This run uses the IHP SG13G2 PDK with a modified .lib file. The gates' delay, capacitance and power values were changed, so the results differ from those of the original IHP SG13G2. The other PDK files (.lef, .gds, wire RC) are unchanged.

`src/rtl/apb_master_bridge_pkg.sv`:
```
// Shared types and constants for the APB master bridge and related bus-fabric blocks.
package apb_master_pkg;

    localparam int APB_ADDR_W  = 32;
    localparam int APB_DATA_W  = 32;
    localparam int SLAVE_IDX_W = 4;

    localparam logic [APB_DATA_W-1:0] DECERR_DATA  = 32'hbad1bad1;
    localparam logic [APB_DATA_W-1:0] TIMEOUT_DATA = 32'hdeadbeef;

    typedef enum logic [1:0] {
        IDLE,
        SETUP,
        ACCESS,
        RESP
    } apbState_e;

endpackage

```
`src/rtl/apb_master_bridge_if.sv`:
```
// Request/response port plus APB3 bus bundle; master = bridge side, slave = core/peripheral side.
interface apb_master_bridge_if #(
    parameter int NUM_SLAVES = 2
) ();
    import apb_master_pkg::*;

    logic                             req;
    logic                             req_ready;
    logic [APB_ADDR_W-1:0]            req_addr;
    logic [APB_DATA_W-1:0]            req_wdata;
    logic                             req_write;
    logic                             rsp_valid;
    logic [APB_DATA_W-1:0]            rsp_rdata;
    logic                             rsp_err;

    logic [APB_ADDR_W-1:0]            PADDR;
    logic [APB_DATA_W-1:0]            PWDATA;
    logic                             PWRITE;
    logic [NUM_SLAVES-1:0]            PSEL;
    logic                             PENABLE;
    logic [NUM_SLAVES*APB_DATA_W-1:0] PRDATA;
    logic [NUM_SLAVES-1:0]            PREADY;
    logic [NUM_SLAVES-1:0]            PSLVERR;

    modport master (
        input  req, req_addr, req_wdata, req_write,
        output req_ready, rsp_valid, rsp_rdata, rsp_err,
        output PADDR, PWDATA, PWRITE, PSEL, PENABLE,
        input  PRDATA, PREADY, PSLVERR
    );

    modport slave (
        output req, req_addr, req_wdata, req_write,
        input  req_ready, rsp_valid, rsp_rdata, rsp_err,
        input  PADDR, PWDATA, PWRITE, PSEL, PENABLE,
        output PRDATA, PREADY, PSLVERR
    );

endinterface

```
`src/rtl/apb_master_bridge_decoder.sv`:
```
// Combinational slave decoder: index field, in-range flag and one-hot select from a byte address.
module apb_slave_decoder
    import apb_master_pkg::*;
#(
    parameter int NUM_SLAVES     = 2,
    parameter int SLAVE_BASE_BIT = 12
) (
    input  logic [APB_ADDR_W-1:0]  addr_i,
    output logic [SLAVE_IDX_W-1:0] idx_o,
    output logic                   valid_o,
    output logic [NUM_SLAVES-1:0]  sel_o
);
    logic unusedAddr;

    assign idx_o      = addr_i[SLAVE_BASE_BIT +: SLAVE_IDX_W];
    assign unusedAddr = ^addr_i;

    // An out-of-range index matches no slave, so sel_o stays zero and valid_o falls.
    always_comb begin
        sel_o = '0;
        for (int k = 0; k < NUM_SLAVES; k++) begin
            if (idx_o == SLAVE_IDX_W'(k)) begin
                sel_o[k] = 1'b1;
            end
        end
    end

    assign valid_o = |sel_o;

endmodule

```
`src/rtl/apb_master_bridge.sv`:
```
// APB3 initiator: single-outstanding request port to SETUP/ACCESS transfers.
// Optional ACCESS timeout enabled by defining APB_MASTER_TIMEOUT_EN.
module apb_master_bridge
    import apb_master_pkg::*;
#(
    parameter int NUM_SLAVES     = 2,
    parameter int SLAVE_BASE_BIT = 12,
    parameter int TIMEOUT_CYCLES = 16
) (
    input logic                 clk,
    input logic                 n_rst,
    apb_master_bridge_if.master bus
);
    apbState_e                state_q, state_d;
    logic [APB_ADDR_W-1:0]    addr_q, addr_d;
    logic [APB_DATA_W-1:0]    wdata_q, wdata_d;
    logic                     write_q, write_d;
    logic [SLAVE_IDX_W-1:0]   idx_q, idx_d;
    logic [NUM_SLAVES-1:0]    sel_q, sel_d;
    logic [APB_DATA_W-1:0]    rdata_q, rdata_d;
    logic                     err_q, err_d;

    logic [SLAVE_IDX_W-1:0]   decIdx;
    logic [NUM_SLAVES-1:0]    decSel;
    logic                     decValid;
    logic                     slvReady;
    logic                     slvErr;
    logic [APB_DATA_W-1:0]    slvRdata;

    apb_slave_decoder #(
        .NUM_SLAVES     (NUM_SLAVES),
        .SLAVE_BASE_BIT (SLAVE_BASE_BIT)
    ) u_decoder (
        .addr_i  (bus.req_addr),
        .idx_o   (decIdx),
        .valid_o (decValid),
        .sel_o   (decSel)
    );

    always_comb begin
        slvReady = 1'b0;
        slvErr   = 1'b0;
        slvRdata = '0;
        for (int k = 0; k < NUM_SLAVES; k++) begin
            if (idx_q == SLAVE_IDX_W'(k)) begin
                slvReady = bus.PREADY[k];
                slvErr   = bus.PSLVERR[k];
                slvRdata = bus.PRDATA[k*APB_DATA_W +: APB_DATA_W];
            end
        end
    end

`ifdef APB_MASTER_TIMEOUT_EN
    localparam int CNT_W = $clog2(TIMEOUT_CYCLES + 1);
    logic [CNT_W-1:0] cnt_q, cnt_d;
    logic             timeoutHit;

    assign timeoutHit = (cnt_q == CNT_W'(TIMEOUT_CYCLES - 1));
`else
    localparam int unusedTimeout = TIMEOUT_CYCLES;
`endif

    always_comb begin
        state_d = state_q;
        addr_d  = addr_q;
        wdata_d = wdata_q;
        write_d = write_q;
        idx_d   = idx_q;
        sel_d   = sel_q;
        rdata_d = rdata_q;
        err_d   = err_q;
`ifdef APB_MASTER_TIMEOUT_EN
        cnt_d   = cnt_q;
`endif
        unique case (state_q)
            IDLE: begin
                if (bus.req) begin
                    addr_d  = bus.req_addr;
                    wdata_d = bus.req_wdata;
                    write_d = bus.req_write;
                    idx_d   = decIdx;
                    sel_d   = decSel;
                    rdata_d = '0;
                    err_d   = 1'b0;
                    if (decValid) begin
                        state_d = SETUP;
`ifdef APB_MASTER_TIMEOUT_EN
                        cnt_d   = '0;
`endif
                    end else begin
                        state_d = RESP;
                        rdata_d = DECERR_DATA;
                        err_d   = 1'b1;
                    end
                end
            end
            SETUP: state_d = ACCESS;
            ACCESS: begin
                // PREADY is checked before the timeout so a late-but-arriving slave still completes.
                if (slvReady) begin
                    state_d = RESP;
                    rdata_d = write_q ? '0 : slvRdata;
                    err_d   = slvErr;
                end
`ifdef APB_MASTER_TIMEOUT_EN
                else if (timeoutHit) begin
                    state_d = RESP;
                    rdata_d = TIMEOUT_DATA;
                    err_d   = 1'b1;
                end else begin
                    cnt_d = cnt_q + 1'b1;
                end
`endif
            end
            RESP: state_d = IDLE;
            default: state_d = IDLE;
        endcase
    end

    always_ff @(posedge clk or negedge n_rst) begin
        if (!n_rst) begin
            state_q <= IDLE;
            addr_q  <= '0;
            wdata_q <= '0;
            write_q <= 1'b0;
            idx_q   <= '0;
            sel_q   <= '0;
            rdata_q <= '0;
            err_q   <= 1'b0;
`ifdef APB_MASTER_TIMEOUT_EN
            cnt_q   <= '0;
`endif
        end else begin
            state_q <= state_d;
            addr_q  <= addr_d;
            wdata_q <= wdata_d;
            write_q <= write_d;
            idx_q   <= idx_d;
            sel_q   <= sel_d;
            rdata_q <= rdata_d;
            err_q   <= err_d;
`ifdef APB_MASTER_TIMEOUT_EN
            cnt_q   <= cnt_d;
`endif
        end
    end

    assign bus.req_ready = (state_q == IDLE);
    assign bus.rsp_valid = (state_q == RESP);
    assign bus.rsp_rdata = rdata_q;
    assign bus.rsp_err   = err_q;
    assign bus.PADDR     = addr_q;
    assign bus.PWDATA    = wdata_q;
    assign bus.PWRITE    = write_q;
    assign bus.PSEL      = ((state_q == SETUP) || (state_q == ACCESS)) ? sel_q : '0;
    assign bus.PENABLE   = (state_q == ACCESS);

endmodule

```
`src/flat_wrapper.sv`:
```
// flat-port wrapper written by rule: the top's interface ports become plain ports
module apb_master_bridge_flat import apb_master_pkg::*;
#(
    parameter int NUM_SLAVES     = 2,
    parameter int SLAVE_BASE_BIT = 12,
    parameter int TIMEOUT_CYCLES = 16
)
  (clk, n_rst, bus_req, bus_req_addr, bus_req_wdata, bus_req_write, bus_req_ready, bus_rsp_valid, bus_rsp_rdata, bus_rsp_err, bus_PADDR, bus_PWDATA, bus_PWRITE, bus_PSEL, bus_PENABLE, bus_PRDATA, bus_PREADY, bus_PSLVERR);
  apb_master_bridge_if #(.NUM_SLAVES(NUM_SLAVES)) bus_i ();
  input logic clk;
  input logic n_rst;
  input wire logic [$bits(bus_i.req)-1:0] bus_req;
  input wire logic [$bits(bus_i.req_addr)-1:0] bus_req_addr;
  input wire logic [$bits(bus_i.req_wdata)-1:0] bus_req_wdata;
  input wire logic [$bits(bus_i.req_write)-1:0] bus_req_write;
  output wire logic [$bits(bus_i.req_ready)-1:0] bus_req_ready;
  output wire logic [$bits(bus_i.rsp_valid)-1:0] bus_rsp_valid;
  output wire logic [$bits(bus_i.rsp_rdata)-1:0] bus_rsp_rdata;
  output wire logic [$bits(bus_i.rsp_err)-1:0] bus_rsp_err;
  output wire logic [$bits(bus_i.PADDR)-1:0] bus_PADDR;
  output wire logic [$bits(bus_i.PWDATA)-1:0] bus_PWDATA;
  output wire logic [$bits(bus_i.PWRITE)-1:0] bus_PWRITE;
  output wire logic [$bits(bus_i.PSEL)-1:0] bus_PSEL;
  output wire logic [$bits(bus_i.PENABLE)-1:0] bus_PENABLE;
  input wire logic [$bits(bus_i.PRDATA)-1:0] bus_PRDATA;
  input wire logic [$bits(bus_i.PREADY)-1:0] bus_PREADY;
  input wire logic [$bits(bus_i.PSLVERR)-1:0] bus_PSLVERR;
  assign bus_i.req = bus_req;
  assign bus_i.req_addr = bus_req_addr;
  assign bus_i.req_wdata = bus_req_wdata;
  assign bus_i.req_write = bus_req_write;
  assign bus_req_ready = bus_i.req_ready;
  assign bus_rsp_valid = bus_i.rsp_valid;
  assign bus_rsp_rdata = bus_i.rsp_rdata;
  assign bus_rsp_err = bus_i.rsp_err;
  assign bus_PADDR = bus_i.PADDR;
  assign bus_PWDATA = bus_i.PWDATA;
  assign bus_PWRITE = bus_i.PWRITE;
  assign bus_PSEL = bus_i.PSEL;
  assign bus_PENABLE = bus_i.PENABLE;
  assign bus_i.PRDATA = bus_PRDATA;
  assign bus_i.PREADY = bus_PREADY;
  assign bus_i.PSLVERR = bus_PSLVERR;
  apb_master_bridge #(.NUM_SLAVES(NUM_SLAVES), .SLAVE_BASE_BIT(SLAVE_BASE_BIT), .TIMEOUT_CYCLES(TIMEOUT_CYCLES)) u_core (.clk(clk), .n_rst(n_rst), .bus(bus_i));
endmodule
```
`config.mk`:
```
export PLATFORM = ihp-sg13g2
export DESIGN_NAME = apb_master_bridge_flat
export DESIGN_NICKNAME = d
export VERILOG_FILES = /design/src/rtl/apb_master_bridge_pkg.sv /design/src/rtl/apb_master_bridge_if.sv /design/src/rtl/apb_master_bridge_decoder.sv /design/src/rtl/apb_master_bridge.sv /design/src/flat_wrapper.sv
export SDC_FILE = /design/constraint.sdc
export NUM_CORES = 1
export LEC_CHECK = 0
export ABC_AREA = 0
export BUFFER_PORTS_ARGS = -buffer_cell sg13g2_buf_2
export CAP_MARGIN = 30
export CORE_AREA = 18 18 148 151
export DETAILED_ROUTE_END_ITERATION = 8
export DIE_AREA = 0 0 166 169
export LIB_FILES = /design/modified/sg13g2_stdcell_typ_1p20V_25C.lib
export PLACE_DENSITY = 0.94
export SLEW_MARGIN = 25
export SYNTH_ARGS = -nofsm -noshare
export SYNTH_HDL_FRONTEND = slang
export SYNTH_SLANG_ARGS = --single-unit
export TNS_END_PERCENT = 5
```
`constraint.sdc`:
```
create_clock -name clk -period 4.6 [get_ports clk]
set_clock_uncertainty 0.1 [all_clocks]
set_input_delay 0.46 -clock clk [delete_from_list [all_inputs] [get_ports clk]]
set_output_delay 0.46 -clock clk [all_outputs]
set_load 0.02 [all_outputs]
```
`ihp-sg13g2_excerpts/config.mk`:
```
# Some lines of ihp-sg13g2/config.mk
# The design's config.mk overrides what is set with ?=.
export DONT_USE_CELLS += \
sg13g2_lgcp_1 \
sg13g2_sighold \
sg13g2_slgcp_1 \
sg13g2_dfrbp_2
export IO_PLACER_V ?= Metal2
export IO_PLACER_H ?= Metal3
export MIN_ROUTING_LAYER    ?= Metal2
export MAX_ROUTING_LAYER    ?= Metal5
```
`ihp-sg13g2_excerpts/tech.lef`:
```
# Some lines of ihp-sg13g2/lef/sg13g2_tech.lef
LAYER Metal2
  TYPE ROUTING ;
  DIRECTION VERTICAL ;
  PITCH 0.48 ;
  WIDTH 0.20 ;
END Metal2
LAYER Metal3
  TYPE ROUTING ;
  DIRECTION HORIZONTAL ;
  PITCH 0.42 ;
  WIDTH 0.20 ;
END Metal3
LAYER Metal4
  TYPE ROUTING ;
  DIRECTION VERTICAL ;
  PITCH 0.48 ;
  WIDTH 0.20 ;
END Metal4
LAYER Metal5
  TYPE ROUTING ;
  DIRECTION HORIZONTAL ;
  PITCH 0.42 ;
  WIDTH 0.20 ;
END Metal5
# Some lines of ihp-sg13g2/lef/sg13g2_stdcell.lef
SITE CoreSite
  CLASS CORE ;
  SIZE 0.48 BY 3.78 ;
END CoreSite
```
`ihp-sg13g2_excerpts/setRC.tcl`:
```
# Some lines of ihp-sg13g2/setRC.tcl
# kohm/um and pF/um, for estimates until the routed wires are extracted.
set_layer_rc -layer Metal2 -resistance 2.53519E-03 -capacitance 1.69121E-04
set_layer_rc -layer Metal3 -resistance 1.54329E-03 -capacitance 1.82832E-04
set_layer_rc -layer Metal4 -resistance 6.31424E-04 -capacitance 1.66454E-04
set_layer_rc -layer Metal5 -resistance 6.84051E-04 -capacitance 8.57431E-05
set_wire_rc -signal -resistance 2.07259E-03 -capacitance 1.73072E-04
set_wire_rc -clock -resistance 2.48603E-03 -capacitance 1.44812E-04
```
`ihp-sg13g2_excerpts/modified/cells.lib`:
```
/* modified .lib (not the original values) */
/* Excerpt of the modified library that the flow read. Cells: for some kinds of gate, the type with
   the most total area after synthesis of run 1. It also covers part of the worst setup path after
   layout of run 1. Some of that path's arcs have their delay table, with only the index points near
   the path's slews and loads. The other tables are samples, cut to their first index points. Other
   cells, attributes and tables are omitted. */
/* /design/modified/sg13g2_stdcell_typ_1p20V_25C.lib (modified) */
library (sg13g2_stdcell_typ_1p20V_25C) {
  delay_model : table_lookup;
  capacitive_load_unit (1,pf);
  leakage_power_unit : "1pW";
  time_unit : "1ns";
  voltage_unit : "1V";
  nom_voltage : 1.2;
  power_lut_template (POWER_7x7ds1) {
    variable_1 : input_transition_time;
    variable_2 : total_output_net_capacitance;
  }
  lu_table_template (TIMING_DELAY_7x7ds1) {
    variable_1 : input_net_transition;
    variable_2 : total_output_net_capacitance;
  }
  power_lut_template (passive_POWER_7x1ds1) {
    variable_1 : input_transition_time;
  }
  cell (sg13g2_a21oi_2) {
    area : 14.5152;
    cell_leakage_power : 141.947;
    pin (Y) {
      direction : "output";
      function : "!((A1*A2)+B1)";
      timing () {
        related_pin : "A1";
        timing_sense : negative_unate;
        timing_type : combinational;
        cell_rise (TIMING_DELAY_7x7ds1) {
          index_1 ("0.0186, 0.0966");
          index_2 ("0.001, 0.0468, 0.078");
          values ( \
            "0.0776943, 0.324906, 0.489584", \
            "0.122482, 0.383825, 0.54934" \
          );
        }
      }
    }
    pin (A1) {
      direction : "input";
      capacitance : 0.00563865;
    }
    pin (A2) {
      direction : "input";
      capacitance : 0.00589787;
    }
    pin (B1) {
      direction : "input";
      capacitance : 0.00547091;
    }
  }
  cell (sg13g2_and2_1) {
    area : 9.072;
    cell_leakage_power : 77.0616;
    pin (X) {
      direction : "output";
      function : "(A*B)";
      timing () {
        related_pin : "A";
        timing_sense : positive_unate;
        timing_type : combinational;
        cell_rise (TIMING_DELAY_7x7ds1) {
          index_1 ("0.0186, 0.0966");
          index_2 ("0.001, 0.0234, 0.039");
          values ( \
            "0.0994462, 0.202623, 0.268178", \
            "0.147731, 0.252368, 0.317808" \
          );
        }
      }
    }
    pin (A) {
      direction : "input";
      capacitance : 0.00266969;
    }
    pin (B) {
      direction : "input";
      capacitance : 0.00266293;
    }
  }
  cell (sg13g2_buf_1) {
    area : 7.2576;
    cell_leakage_power : 62.8807;
    pin (X) {
      direction : "output";
      function : "A";
      timing () {
        related_pin : "A";
        timing_sense : positive_unate;
        timing_type : combinational;
        cell_rise (TIMING_DELAY_7x7ds1) {
          index_1 ("0.0966, 0.174, 0.3294, 0.6408, 1.263, 2.5074");
          index_2 ("0.0234, 0.039");
          values ( \
            "0.155197, 0.20059", \
            "0.17761, 0.222917", \
            "0.210812, 0.256033", \
            "0.258968, 0.303802", \
            "0.327779, 0.372531", \
            "0.422934, 0.471619" \
          );
        }
        cell_fall (TIMING_DELAY_7x7ds1) {
          index_1 ("0.0186, 0.0966, 0.174");
          index_2 ("0.0234, 0.039");
          values ( \
            "0.112207, 0.148485", \
            "0.147821, 0.184168", \
            "0.170003, 0.206463" \
          );
        }
      }
    }
    pin (A) {
      direction : "input";
      capacitance : 0.00192388;
    }
  }
  cell (sg13g2_dfrbpq_1) {
    area : 48.9888;
    cell_leakage_power : 280.784;
    pin (Q) {
      direction : "output";
      function : "IQ";
      timing () {
        related_pin : "CLK";
        timing_sense : non_unate;
        timing_type : rising_edge;
        cell_fall (TIMING_DELAY_7x7ds1) {
          index_1 ("0.0186, 0.0966");
          index_2 ("0.001, 0.0234, 0.039");
          values ( \
            "0.28697, 0.388959, 0.45334", \
            "0.356923, 0.459147, 0.523782" \
          );
        }
      }
    }
    pin (CLK) {
      direction : "input";
      capacitance : 0.00246502;
      internal_power () {
        rise_power (passive_POWER_7x1ds1) {
          index_1 ("0.0186, 0.0966, 0.174");
          values ( \
            "0.0128143, 0.0123662, 0.0123968" \
          );
        }
      }
    }
    pin (D) {
      direction : "input";
      capacitance : 0.00126346;
    }
    pin (RESET_B) {
      direction : "input";
      capacitance : 0.00452713;
    }
    ff (IQ,IQN) {
      clear : "RESET_B'";
      clocked_on : "CLK";
      next_state : "D";
    }
  }
  cell (sg13g2_inv_2) {
    area : 7.2576;
    cell_leakage_power : 91.9479;
    pin (Y) {
      direction : "output";
      function : "!(A)";
      timing () {
        related_pin : "A";
        timing_sense : negative_unate;
        timing_type : combinational;
        cell_rise (TIMING_DELAY_7x7ds1) {
          index_1 ("0.0186, 0.0966, 0.174");
          index_2 ("0.001, 0.0468, 0.078");
          values ( \
            "0.0232463, 0.109593, 0.165814", \
            "0.0437625, 0.164731, 0.223206", \
            "0.0537245, 0.208137, 0.273629" \
          );
        }
      }
    }
    pin (A) {
      direction : "input";
      capacitance : 0.00499389;
    }
  }
  cell (sg13g2_mux2_1) {
    area : 18.144;
    cell_leakage_power : 93.6088;
    pin (X) {
      direction : "output";
      function : "(!S*A0)+(S*A1)";
      timing () {
        related_pin : "A1";
        timing_sense : positive_unate;
        timing_type : combinational;
        cell_rise (TIMING_DELAY_7x7ds1) {
          index_1 ("0.0186, 0.0966, 0.174");
          index_2 ("0.001, 0.0234");
          values ( \
            "0.0702783, 0.139823", \
            "0.101536, 0.172635", \
            "0.122494, 0.195993" \
          );
        }
      }
      internal_power () {
        related_pin : "S";
        rise_power (POWER_7x7ds1) {
          index_1 ("0.0186, 0.0966");
          index_2 ("0.001, 0.0234, 0.039");
          values ( \
            "0.00998445, 0.0104031, 0.0104334", \
            "0.00988397, 0.0102814, 0.0103456" \
          );
        }
      }
    }
    pin (A0) {
      direction : "input";
      capacitance : 0.00314202;
    }
    pin (A1) {
      direction : "input";
      capacitance : 0.00325961;
    }
    pin (S) {
      direction : "input";
      capacitance : 0.00570685;
    }
  }
  cell (sg13g2_nand3_1) {
    area : 9.072;
    pin (Y) {
      direction : "output";
      function : "!(A*B*C)";
      timing () {
        related_pin : "B";
        timing_sense : negative_unate;
        timing_type : combinational;
        cell_rise (TIMING_DELAY_7x7ds1) {
          index_1 ("0.0966, 0.174");
          index_2 ("0.001, 0.0234");
          values ( \
            "0.0638926, 0.152794", \
            "0.0807859, 0.191974" \
          );
        }
      }
    }
    pin (A) {
      direction : "input";
      capacitance : 0.00305256;
    }
    pin (B) {
      direction : "input";
      capacitance : 0.00319006;
    }
    pin (C) {
      direction : "input";
      capacitance : 0.00315792;
    }
  }
  cell (sg13g2_nand4_1) {
    area : 10.8864;
    cell_leakage_power : 52.1959;
    pin (Y) {
      direction : "output";
      function : "!(A*B*C*D)";
      timing () {
        related_pin : "D";
        timing_sense : negative_unate;
        timing_type : combinational;
        cell_fall (TIMING_DELAY_7x7ds1) {
          index_1 ("0.0966, 0.174");
          index_2 ("0.001, 0.0234, 0.039");
          values ( \
            "0.121849, 0.324783, 0.462442", \
            "0.14168, 0.351048, 0.48931" \
          );
        }
      }
      internal_power () {
        related_pin : "D";
        rise_power (POWER_7x7ds1) {
          index_1 ("0.0186, 0.0966, 0.174");
          index_2 ("0.001, 0.0234");
          values ( \
            "0.00171413, 0.0016866", \
            "0.00156564, 0.0016255", \
            "0.00158226, 0.00158462" \
          );
        }
      }
    }
    pin (A) {
      direction : "input";
      capacitance : 0.00304329;
    }
    pin (B) {
      direction : "input";
      capacitance : 0.00319096;
    }
    pin (C) {
      direction : "input";
      capacitance : 0.00321081;
    }
    pin (D) {
      direction : "input";
      capacitance : 0.0031793;
    }
  }
  cell (sg13g2_nor2b_1) {
    area : 9.072;
    cell_leakage_power : 72.9445;
    pin (Y) {
      direction : "output";
      function : "!(A+!B_N)";
    }
    pin (A) {
      direction : "input";
      capacitance : 0.00251419;
    }
    pin (B_N) {
      direction : "input";
      capacitance : 0.0019487;
    }
  }
  cell (sg13g2_nor4_2) {
    area : 21.7728;
    pin (Y) {
      direction : "output";
      function : "!(A+B+C+D)";
      timing () {
        related_pin : "C";
        timing_sense : negative_unate;
        timing_type : combinational;
        cell_rise (TIMING_DELAY_7x7ds1) {
          index_1 ("0.0186, 0.0966");
          index_2 ("0.001, 0.0468");
          values ( \
            "0.139979, 0.560754", \
            "0.176202, 0.600722" \
          );
        }
      }
    }
    pin (A) {
      direction : "input";
      capacitance : 0.00495264;
    }
    pin (B) {
      direction : "input";
      capacitance : 0.00491676;
    }
    pin (C) {
      direction : "input";
      capacitance : 0.00487797;
    }
    pin (D) {
      direction : "input";
      capacitance : 0.00475921;
    }
  }
  cell (sg13g2_o21ai_1) {
    area : 9.072;
    cell_leakage_power : 98.7792;
    pin (Y) {
      direction : "output";
      function : "!((A1+A2)*B1)";
      timing () {
        related_pin : "A1";
        timing_sense : negative_unate;
        timing_type : combinational;
        cell_rise (TIMING_DELAY_7x7ds1) {
          index_1 ("0.0186, 0.0966, 0.174");
          index_2 ("0.001, 0.0234, 0.039");
          values ( \
            "0.0701836, 0.234808, 0.347533", \
            "0.100116, 0.268834, 0.381856", \
            "0.119578, 0.297953, 0.411389" \
          );
        }
      }
    }
    pin (A1) {
      direction : "input";
      capacitance : 0.00320297;
    }
    pin (A2) {
      direction : "input";
      capacitance : 0.00317357;
    }
    pin (B1) {
      direction : "input";
      capacitance : 0.00304915;
    }
  }
  cell (sg13g2_or3_1) {
    area : 12.7008;
    cell_leakage_power : 75.5923;
    pin (X) {
      direction : "output";
      function : "(A+B+C)";
      timing () {
        related_pin : "A";
        timing_sense : positive_unate;
        timing_type : combinational;
        cell_rise (TIMING_DELAY_7x7ds1) {
          index_1 ("0.0186, 0.0966, 0.174");
          index_2 ("0.001, 0.0234");
          values ( \
            "0.0671387, 0.137485", \
            "0.10966, 0.180416", \
            "0.138569, 0.210461" \
          );
        }
      }
    }
    pin (A) {
      direction : "input";
      capacitance : 0.00272394;
    }
    pin (B) {
      direction : "input";
      capacitance : 0.00265401;
    }
    pin (C) {
      direction : "input";
      capacitance : 0.00252323;
    }
  }
  cell (sg13g2_xor2_1) {
    area : 14.5152;
    cell_leakage_power : 81.3195;
    pin (X) {
      direction : "output";
      function : "(A^B)";
      timing () {
        related_pin : "A";
        timing_sense : non_unate;
        timing_type : combinational;
        cell_rise (TIMING_DELAY_7x7ds1) {
          index_1 ("0.0186, 0.0966, 0.174");
          index_2 ("0.001, 0.0234, 0.039");
          values ( \
            "0.106294, 0.345107, 0.50867", \
            "0.158085, 0.405018, 0.569113", \
            "0.189779, 0.45545, 0.620919" \
          );
        }
      }
    }
    pin (A) {
      direction : "input";
      capacitance : 0.00448131;
    }
    pin (B) {
      direction : "input";
      capacitance : 0.00400578;
    }
  }
}
```
The following results are with the modified .lib, not the original.
Use of the excerpt's cells after synthesis of run 1
Cells by type: dfrbpq_1 (count 102, area 4996.9 um2); mux2_1 (count 97, area 1760.0 um2); nand4_1 (count 36, area 391.9 um2); nand3_1 (count 32, area 290.3 um2); nor2b_1 (count 20, area 181.4 um2); buf_1 (count 21, area 152.4 um2); a21oi_2 (count 10, area 145.2 um2); o21ai_1 (count 4, area 36.3 um2); and2_1 (count 3, area 27.2 um2); nor4_2 (count 1, area 21.8 um2); xor2_1 (count 1, area 14.5 um2); or3_1 (count 1, area 12.7 um2); inv_2 (count 1, area 7.3 um2); types not in the excerpt (14) (count 46, area 517.1 um2); all cells (count 375, area 8554.9 um2).

Worst setup path after layout of run 1, arc by arc
Extracted parasitics: loads include the wires, and delays are computed at the effective capacitance, not at the whole load.

Path kind: reg-to-reg. Launch clock arrival: 0.3214 ns.

Arcs: dfrbpq_1 (pins CLK -> Q, edges rise -> fall, wire delay to the input 0.0000 ns, input transition 0.0363 ns, fanout 3, load capacitance 0.0123 pF, cell delay 0.3544 ns, output arrival 0.6757 ns); buf_1 (pins A -> X, edges fall -> fall, wire delay to the input 0.0001 ns, input transition 0.0858 ns, fanout 7, load capacitance 0.0252 pF, cell delay 0.1470 ns, output arrival 0.8229 ns); buf_1 (pins A -> X, edges fall -> fall, wire delay to the input 0.0000 ns, input transition 0.0880 ns, fanout 6, load capacitance 0.0276 pF, cell delay 0.1532 ns, output arrival 0.9762 ns); nor4_2 (pins C -> Y, edges fall -> rise, wire delay to the input 0.0007 ns, input transition 0.0954 ns, fanout 8, load capacitance 0.0454 pF, cell delay 0.5870 ns, output arrival 1.5639 ns); buf_1 (pins A -> X, edges rise -> rise, wire delay to the input 0.0008 ns, input transition 0.6518 ns, fanout 8, load capacitance 0.0364 pF, cell delay 0.2971 ns, output arrival 1.8618 ns); buf_1 (pins A -> X, edges rise -> rise, wire delay to the input 0.0003 ns, input transition 0.1627 ns, fanout 8, load capacitance 0.0369 pF, cell delay 0.2133 ns, output arrival 2.0754 ns); nand4_1 (pins D -> Y, edges rise -> fall, wire delay to the input 0.0003 ns, input transition 0.1625 ns, fanout 1, load capacitance 0.0089 pF, cell delay 0.2125 ns, output arrival 2.2882 ns); nand3_1 (pins B -> Y, edges fall -> rise, wire delay to the input 0.0001 ns, input transition 0.1628 ns, fanout 1, load capacitance 0.0068 pF, cell delay 0.1065 ns, output arrival 2.3949 ns); mux2_1 (pins A1 -> X, edges rise -> rise, wire delay to the input 0.0001 ns, input transition 0.0778 ns, fanout 1, load capacitance 0.0019 pF, cell delay 0.0969 ns, output arrival 2.4919 ns).

Arrival time: 2.4919 ns. Required time: 4.6113 ns. Path slack: 2.1194 ns.

The following results are with the modified .lib, not the original.
==> metrics.md, run 1 <==
| Metric | Value |
|---|---|
| Combinational power share | `between 30% and 40%` |
| R2R setup slack | `2120 ps` |
| Final ANT Viol Nets | `0` |
| Final WL | `approximately 22 mm` |
| Status | `finished, violations left` |
| First-pass GRT wire length | `around 33 mm` |
| Share of layout cells above drive strength 1 | `between 40% and 50%` |
| Internal power | `around 2.8 mW` |
| DR WL/cell | `around 33 um` |
| Power share of the clock group | `between 10% and 20%` |
| Hold Crit Class | `in2reg` |
| Setup Fix Bufs, Post-CTS | `0` |
| Failing checks | `max-fanout violations` |
| Sequential fraction of design power | `a little under three fifths` |
| CTS tree | `done` |
| Peak VDD IR | `around 6.6 mV` |
| DP HPWL | `between 15 and 20 mm` |
| RD Place Congestion | `slightly below 0.6` |
| Minimum clock period | `between 2000 and 2500 ps` |
| Synth-to-Final Area Change | `31.66%` |
| Starting Density | `between 50% and 60%` |
| Sink Count | `between 100 and 150` |
| Initial antenna violation count | `0` |
| Routed via count | `between 4000 and 5000` |
| # H-tree levels | `4` |
| Vias in the first global route | `roughly 4100` |
| Final setup margin | `around 2100 ps` |
| Crit path launch type | `register` |
| Row Count | `34` |
| Clock Latency Late Sink | `about 320 ps` |
| Max-fanout violation count | `1` |
| Worst reg2reg endpoint | `u_core.bus.rsp_rdata[20]$_DFFE_PN0P_` |
| Slew headroom | `74.00%` |
| Post-synthesis sequential area ratio | `roughly 58%` |
| Largest net degree at the start of global routing | `17` |
| Unrepaired setup endpoints after global routing | `false` |
| Placed insts | `between 600 and 700` |
| Grt ovf | `0` |
| Post_cts resized | `0` |
| Crit path DAT | `roughly 2500 ps` |
| N_diodes | `0` |
| Nets | `796` |
| Setup total negative slack | `0 ps` |
| Pwr dens | `around 350 nW/um2` |
| Syn_area_per_cell | `~23 um2` |
| Slew @ Worst Pin | `between 600 and 700 ps` |
| Reg2reg start | `u_core.bus.PADDR[12]$_DFFE_PN0P_` |
| Hold buffer count at CTS | `0` |
| Hold Crit Start | `bus_req_addr[20]` |
| Fin util | `between 60% and 70%` |
| Fmax | `around 400 MHz` |
| Crit-path most repeated cell | `buf_1` |
| CTS max path bufs | `2` |
| Yosys warns | `1` |
| Critical-path top delay cell | `nor4_2` |
| Die height | `between 150 and 200 um` |
| Yosys cell types | `27` |
| Ports | `239` |
| # setup viols final | `0` |
| Slew Viols, Final | `0` |
| Tap cells | `0` |
| Slowest stage delay, CP | `590 ps` |
| WP data required | `4610 ps` |
| Cell depth of the worst hold path | `2` |
| Die width | `166 um` |
| WHS Endpoint | `u_core.bus.PADDR[20]$_DFFE_PN0P_` |
| CORE AREA | `~17000 um2` |
| R2R cell count | `8` |
| Sw Share | `between 20% and 30%` |
| Vias per Instance | `just over 6` |
| Worst setup EP type | `register` |
| Reg clk slew, reported paths | `around 40 ps` |
| Router iterations before antenna repair | `4` |
| Total GRT Usage | `around a tenth` |
| Critical path type | `reg2reg` |
| DRC errors left | `0` |
| Final Instance Count excl. Fillers | `668` |
| CTS buffer count | `17` |
| Die ar. | `roughly 28000 um2` |
| Iteration-0 DRC Markers | `approximately 300` |
| Net Sw Power | `around 1.1 mW` |
| Endpoints failing hold | `0` |
| Place WS | `2189 ps` |
| Syn nets | `about 500` |
| Mapped Cells | `approximately 380` |
| Cell area after synthesis | `~8600 um2` |
| Critical path cell sequence | `buf_1 -> buf_1 -> nor4_2 -> buf_1 -> buf_1 -> nand4_1 -> nand3_1 -> mux2_1` |
| Final worst-path cycle share | `a little over half` |
| Maxcap violations | `0` |
| CTS root buf | `buf_4` |
| #FFs+latches synth | `102` |
| Port-buffer cells | `roughly 240` |
| Leakage Power | `282.4 nW` |
| Crit path max fanout | `8` |
-- per-layer routing --
metal	track usage (%)	wire [um]	up-vias
Metal1	-	-	2009
Metal2	29.15	12330	1869
Metal4	0.3943	875	2
Metal3	14.57	8863	155
Metal5	0	14	-
-- layout make-up --
type | count | area, um2
clock buffer | 17 | 391.9
clock inverter | 10 | 54.43
fill | 758 | 5392
inverter | 2 | 12.70
multi-input combinational | 239 | 3213
sequential | 102 | 4997
timing repair buffer | 298 | 2595
-- state kept, by name, summed over array words and instances (netlist names) --
name / cells
u_core.bus.PADDR: 32
u_core.bus.PWDATA: 32
u_core.bus.rsp_rdata: 32
u_core.sel_q: 2
u_core.state_q: 2
u_core.bus.PWRITE: 1
u_core.bus.rsp_err: 1
-- power groups by stage --
stage	Sequential (mW)	Combinational, mW	Clock, mW
global placement	2.21	1.26	0
CTS	2.21	1.31	0.412
finish	2.21	1.31	0.403
floorplan	2.42	0.628	0
detailed placement	2.22	1.31	0
global route	2.24	1.40	0.445
-- cells in the final DEF (no fill, tap or decap), types with 3 or more instances in the layout --
master and instances:
nand3_1 32, mux2_1 97, buf_8 16, o21ai_1 4
dfrbpq_1 102, nand2_1 7, buf_1 60, a21oi_2 10
nand4_1 36, a21oi_1 7, nor2b_1 20, inv_1 11
and2_1 3, nand2_2 13, buf_2 238
-- cells in the mapped netlist --
master	number	area (um2)
dfrbpq_1	102	4997
mux2_1	97	1760
nand4_1	36	391.9
nand3_1	32	290.3
buf_1	21	152.4
nor2b_1	20	181.4
nand2_2	13	141.5
a21oi_2	10	145.2
a21oi_1	7	63.50
buf_2	7	63.50
nand2_1	7	50.80
o21ai_1	4	36.29
and2_1	3	27.22
buf_8	3	70.76
a21o_1	1	12.70
buf_16	1	45.36
inv_1	1	5.443
inv_2	1	7.258
nand2b_1	1	9.072
nor2_1	1	7.258
nor2b_2	1	12.70
nor3_1	1	9.072
nor3_2	1	16.33
nor4_2	1	21.77
or2_1	1	9.072
or3_1	1	12.70
xor2_1	1	14.52
-- logic make-up (layout without fill, tap and decap cells) --
logic type                after synthesis  in the layout  share of synthesized area, %
AOI/OAI and AO/OA                      22             22                         3.012
and+or+nand+nor                       119            119                         13.81
xor gates and xnor gates                1              1                        0.1697
muxes                                  97             97                         20.57
DFF                                   102            102                         58.41
buffers and inverters                  34            327                         4.030
-- how the worst max path moves through the flow --
stage	slack [ps]	startpoint	end	cells after the start
after global placement	2300	u_core.state_q[1]$_DFFE_PN0P_	u_core.bus.rsp_rdata[5]$_DFFE_PN0P_	6
after floorplan	2810	u_core.bus.PADDR[12]$_DFFE_PN0P_	u_core.bus.rsp_rdata[2]$_DFFE_PN0P_	6
final	2120	u_core.bus.PADDR[12]$_DFFE_PN0P_	u_core.bus.rsp_rdata[20]$_DFFE_PN0P_	8
after global routing	1940	u_core.bus.PADDR[12]$_DFFE_PN0P_	u_core.bus.rsp_rdata[20]$_DFFE_PN0P_	8
after CTS	2160	u_core.bus.PADDR[12]$_DFFE_PN0P_	u_core.bus.rsp_rdata[20]$_DFFE_PN0P_	8
after detailed placement	2190	u_core.bus.PADDR[12]$_DFFE_PN0P_	u_core.bus.rsp_rdata[28]$_DFFE_PN0P_	8
-- metrics by stage --
step / hold slack [ps] / total power [mW] / cell area, um2
after floorplan: 345.5 / 3.052 / 8555
after global placement: 362.8 / 3.469 / 10820
after detailed placement: 380.9 / 3.528 / 10820
after CTS: 232.0 / 3.933 / 11260
after global routing: 214.5 / 4.091 / 11260
final: 251.0 / 3.919 / 11260
-- worst max-delay path: cells and delay by family (launching register included) --
| kind | cells | cell delay [ps] |
|---|---|---|
| buffers and inverters | 4 | 810 |
| muxes | 1 | 100 |
| and+or+nand+nor | 3 | 910 |
| DFF | 1 | 350 |
Power figures use the tool's default switching activity.
==> run 2, diff against run 1 <==
- ABC_AREA: 0 -> 1
- CORE_AREA: 18 18 148 151 -> 18 18 157 160
- DIE_AREA: 0 0 166 169 -> 0 0 175 178
- PLACE_DENSITY: 0.94 -> 0.88
- clock period: 4.6 -> 2.45 ns (I/O delays scaled with it)
The following results are with the modified .lib, not the original.
==> run 2 against run 1 <==
Compared with the run above:
- the flow still finishes with violations (max-fanout violations)
- setup slack got worse by 1800 ps
- maximum frequency increased by 17%
- non-clock buffer count decreased by 4
- clock-buffer cell count unchanged
- largest power group unchanged
- global-route usage decreased by 1.6 points
- critical endpoint is now u_core.bus.rsp_rdata[8]$_DFFE_PN0P_
- flip-flop and latch count unchanged
- via count increased by 1.8%
==> metrics.md, run 2 <==
| Metric | Value |
|---|---|
| Leakage Power | `382.4 nW (+35%)` |
| Vias in the first global route | `4345 (+5.1%)` |
| Reg clk slew, reported paths | `30 ps (about the same)` |
| N_diodes | `0 (unchanged)` |
| Tap cells | `0 (unchanged)` |
| Post-synthesis simple-gate area fraction | `18.36% (+4.5 points)` |
| Setup Fix Bufs, Post-CTS | `0 (unchanged)` |
| Fillers | `966 (+27%)` |
| Crit path max fanout | `8 (unchanged)` |
| Final ANT Viol Nets | `0 (unchanged)` |
| Fin area | `12020 um2 (+6.7%)` |
| Most instantiated cells after synthesis | `nand2_1 (118), dfrbpq_1 (102), inv_1 (62), mux2_1 (61), nand2_2 (50)` |
| Main combinational cell family by area after synthesis | `simple AND/OR/NAND/NOR gates` |
| Unrepaired setup endpoints after global routing | `false` |
| DRC errors left | `0 (unchanged)` |
| Post-synthesis sequential area ratio | `54.18% (-4.2 points)` |
| Grt ovf | `0 (unchanged)` |
| Max-fanout violation count | `1 (unchanged)` |
| Slew Viols, Final | `0 (unchanged)` |
| DP HPWL | `17.66 mm (-5.3%)` |
| Routed via count | `4109 (+1.8%)` |
| Die ar. | `31150 um2 (+11%)` |
| Most common cell in the netlist | `nand2_1` |
| Die width | `175 um (+5.4%)` |
| Share of layout cells above drive strength 1 | `39.92% (-2.3 points)` |
| Final Total Pwr | `7.810 mW (+99%)` |
| Pwr dens | `649.6 nW/um2 (+87%)` |
| Leading area contributor after synthesis | `dfrbpq_1` |
| Reg2reg start | `u_core.bus.PADDR[12]$_DFFE_PN0P_` |
| Failing checks | `max-fanout violations` |
| Fmax | `471.0 MHz (+17%)` |
| R2R setup slack | `330 ps (-1790 ps)` |
| Mapped Cells | `506 (+35%)` |
| Post_cts resized | `0 (unchanged)` |
| Die height | `178 um (+5.3%)` |
| Worst setup EP type | `register` |
| Iteration-0 DRC Markers | `149 (-50%)` |
| Commonest non-fill, non-tap cell in the layout | `buf_2` |
| CTS root buf | `buf_8` |
| Sink Count | `102 (unchanged)` |
| Yosys warns | `1 (unchanged)` |
| Critical-path top delay cell | `dfrbpq_1` |
| # setup viols final | `0 (unchanged)` |
| Fin util | `61.97% (-5.7 points)` |
| Clock Latency Late Sink | `290 ps (-30 ps)` |
| CTS max path bufs | `2 (unchanged)` |
| Synth-to-Final Area Change | `30.36%` |
| Crit path DAT | `2080 ps (-410 ps)` |
| Top delay family on crit path | `simple AND/OR/NAND/NOR gates` |
| WP data required | `2410 ps (-2200 ps)` |
| Mux cell area share after synthesis | `12.00% (-8.6 points)` |
| Hold Crit Class | `in2reg` |
| First-pass GRT wire length | `30.90 mm (-5.0%)` |
| Cell area after synthesis | `9223 um2 (+7.8%)` |
| RD Place Congestion | `0.5971 (+0.30%)` |
| Worst Setup SP | `u_core.bus.PADDR[12]$_DFFE_PN0P_` |
| Minimum clock period | `2123 ps (-357.6 ps)` |
| DR WL/cell | `26.36 um (-20%)` |
| Total GRT Usage | `8.934% (-1.6 points)` |
| Final setup margin | `327.0 ps (-1792 ps)` |
| Starting Density | `47.54% (-3.8 points)` |
| Placed Area | `11220 um2 (+3.7%)` |
| CTS buffer count | `17 (unchanged)` |
| Slew headroom | `85.81% (+12 points)` |
| Final worst-path cycle share | `86.65% (+33 points)` |
| Nets | `927 (+16%)` |
| CTS tree | `done` |
| Yosys cell types | `22 (-19%)` |
| # H-tree levels | `4 (unchanged)` |
| #FFs+latches synth | `102 (unchanged)` |
| Syn nets | `642 (+26%)` |
| Port-buffer cells | `238 (unchanged)` |
| Slew @ Worst Pin | `355.8 ps (-296.0 ps)` |
| Ports | `239 (unchanged)` |
| Final WL | `21.06 mm (-4.6%)` |
| Xor and xnor area share after synthesis | `0.1574% (-0.012 points)` |
| Largest net degree at the start of global routing | `17 (unchanged)` |
| Crit path buffers/inverters | `4 (unchanged)` |
| Compound-gate portion of the synthesized area | `4.525% (+1.5 points)` |
| CORE AREA | `19400 um2 (+16%)` |
| Syn_area_per_cell | `18.23 um2 (-20%)` |
| Peak VDD IR | `21.26 mV (+220%)` |
| Top cells by area, synth | `dfrbpq_1 (54%), mux2_1 (12%), nand2_1 (9.3%)` |
| Hold buffer count at CTS | `0 (unchanged)` |
| Initial antenna violation count | `0 (unchanged)` |
| Row Count | `37 (+8.8%)` |
| Slowest stage delay, CP | `360 ps (-230 ps)` |
| Critical path cell sequence | `nor2_2 -> nand3_1 -> nand3_1 -> nand3_1 -> buf_1 -> inv_16 -> buf_1 -> buf_1 -> nand2_2 -> nand2_1` |
| Critical path type | `reg2reg` |
| Highest-count cells in the layout ignoring fill and taps | `buf_2 (243), nand2_1 (118), dfrbpq_1 (102)` |
| Endpoints failing hold | `0 (unchanged)` |
| Router iterations before antenna repair | `4 (unchanged)` |
| Place WS | `347.4 ps (-1842 ps)` |
| Status | `finished, violations left` |
| Maxcap violations | `0 (unchanged)` |
| Synth top area share | `54.18% (-4.2 points)` |
| Crit path launch type | `register` |
| Ys flop type | `dfrbpq_1` |
| Setup total negative slack | `0 ps (unchanged)` |
| Vias per Instance | `5.143 (-15%)` |
| Hold Crit Start | `bus_req_write` |
[run 2: cell types whose count changed in the layout (fill, tap and decap cells not counted), moves of 36 or more]
cell | before | now
nand4_1 | 36 | 0
nand2_2 | 13 | 50
o21ai_1 | 4 | 43
mux2_1 | 97 | 61
inv_1 | 11 | 72
nand2_1 | 7 | 118
[run 2: worst paths after layout]
kind / end / cells past startpoint
worst max-delay path: u_core.bus.rsp_rdata[8]$_DFFE_PN0P_ / 10
worst min-delay path: u_core.bus.PWRITE$_DFFE_PN0P_ / 2
worst max register to register: u_core.bus.rsp_rdata[8]$_DFFE_PN0P_ / 10
worst min register to register: u_core.sel_q[1]$_DFFE_PN0P_ / 2
max in group asynchronous: u_core.bus.PADDR[11]$_DFFE_PN0P_ / 4
min in group asynchronous: u_core.bus.PWDATA[16]$_DFFE_PN0P_ / 1
[run 2: layer usage]
metal | wire length [um] | up-vias | GRT usage (%)
Metal3 | 9546 | 32 | 14.47
Metal2 | 11290 | 1832 | 22.24
Metal5 | 0 | - | 0
Metal1 | - | 2245 | -
Metal4 | 224 | 0 | 0
[run 2: area by class of cell]
| cell class | count | area [um2] | share of cell area, % |
|---|---|---|---|
| inverter | 68 | 415.5 | 3.456 |
| timing repair buffer | 294 | 2575 | 21.42 |
| clock inverter | 10 | 54.43 | 0.4528 |
| clock buffer | 17 | 749.3 | 6.233 |
| multi-input combinational | 308 | 3231 | 26.88 |
| sequential | 102 | 4997 | 41.56 |
[run 2: report_power, final]
group,switching [mW],internal (mW),total [mW]
combinational,1.58,0.879,2.46
clock,0.447,0.741,1.19
sequential,0.270,3.90,4.16
total,2.29,5.51,7.81
[run 2: through the flow]
stage          hold WS [ps]  instances
6_report              74.54        799
5_1_grt               26.98        799
4_1_cts               56.75        799
3_5_place_dp          372.0        772
3_3_place_gp          371.3        772
2_1_floorplan         304.9        506
[run 2: kinds of logic after synthesis]
kind of cell	after synthesis
buffers and inverters	96
multiplexers	61
flip-flops	102
XOR/XNOR	1
AND/OR/NAND/NOR	200
AO/OA/AOI/OAI	46
==> run 3, diff against run 2 <==
--- a/config.mk
+++ b/config.mk
@@ -13,5 +13,5 @@
 export DIE_AREA = 0 0 175 178
 export LIB_FILES = /design/modified/sg13g2_stdcell_typ_1p20V_25C.lib
-export PLACE_DENSITY = 0.88
+export PLACE_DENSITY_LB_ADDON = 0.05
 export SLEW_MARGIN = 25
 export SYNTH_ARGS = -nofsm -noshare
--- a/constraint.sdc
+++ b/constraint.sdc
@@ -3,3 +3,3 @@
 set_input_delay 0.245 -clock clk [delete_from_list [all_inputs] [get_ports clk]]
 set_output_delay 0.245 -clock clk [all_outputs]
-set_load 0.02 [all_outputs]
+set_load 0.01 [all_outputs]
The following results are with the modified .lib, not the original.
==> run 3 against run 2 <==
Compared with the run above:
- the run still ends with max-fanout violations unresolved
- combinational power shrank 12%
- first-iteration DRC count up 13%
- cell count rose by 0.25%
- critical path depth did not move
- die area is the same
- critical endpoint is now u_core.bus.rsp_rdata[27]$_DFFE_PN0P_
- largest power group unchanged
==> metrics.md, run 3 (same netlist as run 2, synthesis figures left out) <==
| Metric | Value |
|---|---|
| Max-fanout violation count | `1 (unchanged)` |
| Crit-path most repeated cell | `buf_1` |
| Nets | `929 (+0.22%)` |
| Final ANT Viol Nets | `0 (unchanged)` |
| Unrepaired setup endpoints after global routing | `false` |
| Sequential fraction of design power | `55.4% (+2.1 points)` |
| Reg2reg start | `u_core.state_q[0]$_DFFE_PN0P_` |
| CTS buffer count | `17 (unchanged)` |
| Slowest stage delay, CP | `410 ps (+50 ps)` |
| Starting Density | `47.54% (unchanged)` |
| # setup viols final | `0 (unchanged)` |
| Tap cells | `0 (unchanged)` |
| Slew Viols, Final | `0 (unchanged)` |
| Setup total negative slack | `0 ps (unchanged)` |
| Ports | `239 (unchanged)` |
| Die height | `178 um (unchanged)` |
| CTS root buf | `buf_8` |
| Vias per Instance | `5.061 (-1.6%)` |
| Multi-input combinational cell area | `3231 um2 (unchanged)` |
| Largest net degree at the start of global routing | `17 (unchanged)` |
| # H-tree levels | `4 (unchanged)` |
| Failing checks | `max-fanout violations` |
| Commonest non-fill, non-tap cell in the layout | `buf_2` |
| Vias in the first global route | `4523 (+4.1%)` |
| Synth-to-Final Area Change | `30.45% (about the same)` |
| Sw Share | `26.77% (-2.6 points)` |
| Critical path cell sequence | `inv_4 -> nand2_2 -> inv_1 -> nand3_1 -> nand3_1 -> buf_1 -> buf_1 -> buf_1 -> nand2_1 -> nand2_2` |
| Pwr dens | `625.3 nW/um2 (-3.7%)` |
| Routed Metal3 length | `9.754 mm (+2.2%)` |
| Port-buffer cells | `238 (unchanged)` |
| Row Count | `37 (unchanged)` |
| Slew @ Worst Pin | `315.4 ps (-40.39 ps)` |
| Die width | `175 um (unchanged)` |
| Clock Latency Late Sink | `280 ps (about the same)` |
| DR WL/cell | `26.64 um (+1.1%)` |
| Routed via count | `4054 (-1.3%)` |
| Endpoints failing hold | `0 (unchanged)` |
| Routed wl Metal4 | `124 um (-45%)` |
| DP HPWL | `17.92 mm (+1.5%)` |
| Initial antenna violation count | `0 (unchanged)` |
| Worst setup EP type | `register` |
| Net Sw Power | `2.014 mW (-12%)` |
| Grt ovf | `0 (unchanged)` |
| Final setup margin | `430.3 ps (+103.3 ps)` |
| First-pass GRT wire length | `32.09 mm (+3.9%)` |
| Reg clk slew, reported paths | `30 ps (about the same)` |
| N_diodes | `0 (unchanged)` |
| Crit path max fanout | `8 (unchanged)` |
| Critical path type | `reg2reg` |
| Critical-path top delay cell | `dfrbpq_1` |
| Sink Count | `102 (unchanged)` |
| Router iterations before antenna repair | `4 (unchanged)` |
| Internal power | `5.509 mW (-0.11%)` |
| Highest-count cells in the layout ignoring fill and taps | `buf_2 (240), nand2_1 (118), dfrbpq_1 (102)` |
| Maxcap violations | `0 (unchanged)` |
| Metal2 WL | `11.46 mm (+1.6%)` |
| WP data required | `2410 ps (about the same)` |
| Combinational power share | `28.9% (-2.6 points)` |
| Die ar. | `31150 um2 (unchanged)` |
| Worst reg2reg endpoint | `u_core.bus.rsp_rdata[27]$_DFFE_PN0P_` |
| Minimum clock period | `2020 ps (-103.3 ps)` |
| Final Total Pwr | `7.523 mW (-3.7%)` |
| Reg area | `4997 um2 (unchanged)` |
| Hold Crit Class | `in2reg` |
| Power share of the clock group | `15.7% (+0.5 points)` |
| Post_cts resized | `0 (unchanged)` |
| Crit path DAT | `1980 ps (-100 ps)` |
| DRC errors left | `0 (unchanged)` |
| Final WL | `21.34 mm (+1.3%)` |
| Place WS | `428.3 ps (+80.87 ps)` |
| CTS tree | `done` |
| Peak VDD IR | `13.34 mV (-37%)` |
| Fillers | `1005 (+4.0%)` |
| Fmax | `495.1 MHz (+5.1%)` |
| Final worst-path cycle share | `82.44% (-4.2 points)` |
| Share of layout cells above drive strength 1 | `39.45% (-0.47 points)` |
| Setup Fix Bufs, Post-CTS | `0 (unchanged)` |
| Iteration-0 DRC Markers | `169 (+13%)` |
| CTS max path bufs | `2 (unchanged)` |
| Cell depth of the worst hold path | `2 (unchanged)` |
| Hold Crit Start | `bus_req_wdata[11]` |
| WHS Endpoint | `u_core.bus.PWDATA[11]$_DFFE_PN0P_` |
| Status | `finished, violations left` |
| CORE AREA | `19400 um2 (unchanged)` |
| R2R setup slack | `430 ps (+100 ps)` |
| Crit path launch type | `register` |
| Leakage Power | `375.7 nW (-1.8%)` |
| Total GRT Usage | `9.220% (+0.29 points)` |
| Hold buffer count at CTS | `0 (unchanged)` |
| R2R cell count | `10 (unchanged)` |
| RD Place Congestion | `0.5825 (-2.4%)` |
| Slew headroom | `87.42% (+1.6 points)` |
run 3: worst max path at each step:
stage | startpoint | endpoint | slack (ps)
3_3_place_gp | u_core.state_q[0]$_DFFE_PN0P_ | u_core.bus.rsp_rdata[29]$_DFFE_PN0P_ | 450
4_1_cts | u_core.state_q[0]$_DFFE_PN0P_ | u_core.bus.rsp_rdata[27]$_DFFE_PN0P_ | 400
3_5_place_dp | u_core.state_q[0]$_DFFE_PN0P_ | u_core.bus.rsp_rdata[27]$_DFFE_PN0P_ | 430
6_report | u_core.state_q[0]$_DFFE_PN0P_ | u_core.bus.rsp_rdata[27]$_DFFE_PN0P_ | 430
5_1_grt | u_core.bus.PADDR[13]$_DFFE_PN0P_ | u_core.bus.rsp_rdata[25]$_DFFE_PN0P_ | 190
2_1_floorplan | u_core.bus.PADDR[12]$_DFFE_PN0P_ | u_core.bus.rsp_rdata[13]$_DFFE_PN0P_ | 910
run 3: power by group through the flow:
stage	Combinational, mW	Sequential, mW	Clock [mW]
floorplan	1.37	4.30	0
global placement	2.19	4.18	0
detailed placement	2.21	4.20	0
CTS	2.22	4.18	1.21
global route	2.45	4.24	1.26
finish	2.17	4.16	1.18
run 3: critical path, delay by kind of cell (launching register included):
family,cells,cell delay (ps)
and+or+nand+nor,5,500
DFF,1,410
buffers and inverters,5,800
run 3: layer usage:
layer	up-vias	track usage [%]	share of wire (%)
Metal1	2256	-	-
Metal2	1770	22.53	54
Metal3	28	15.25	46
Metal4	0	0	0.58
Metal5	-	0	0
run 3: through the flow:
stage / utilization [%] / cells / instance area, um2 / hold WS (ps)
6_report: 62.01 / 801 / 12030 / 78.52
2_1_floorplan: - / 506 / 9223 / 304.9
3_3_place_gp: 57.87 / 774 / 11230 / 371.2
3_5_place_dp: 57.87 / 774 / 11230 / 372.3
5_1_grt: 62.01 / 801 / 12030 / 51.87
4_1_cts: 62.01 / 801 / 12030 / 57.48
run 3: area by class of cell:
class / instances / share of cell area, %
sequential: 102 / 41.53
multi-input combinational: 308 / 26.86
timing repair buffer: 296 / 21.47
clock buffer: 17 / 6.228
inverter: 68 / 3.453
clock inverter: 10 / 0.4524
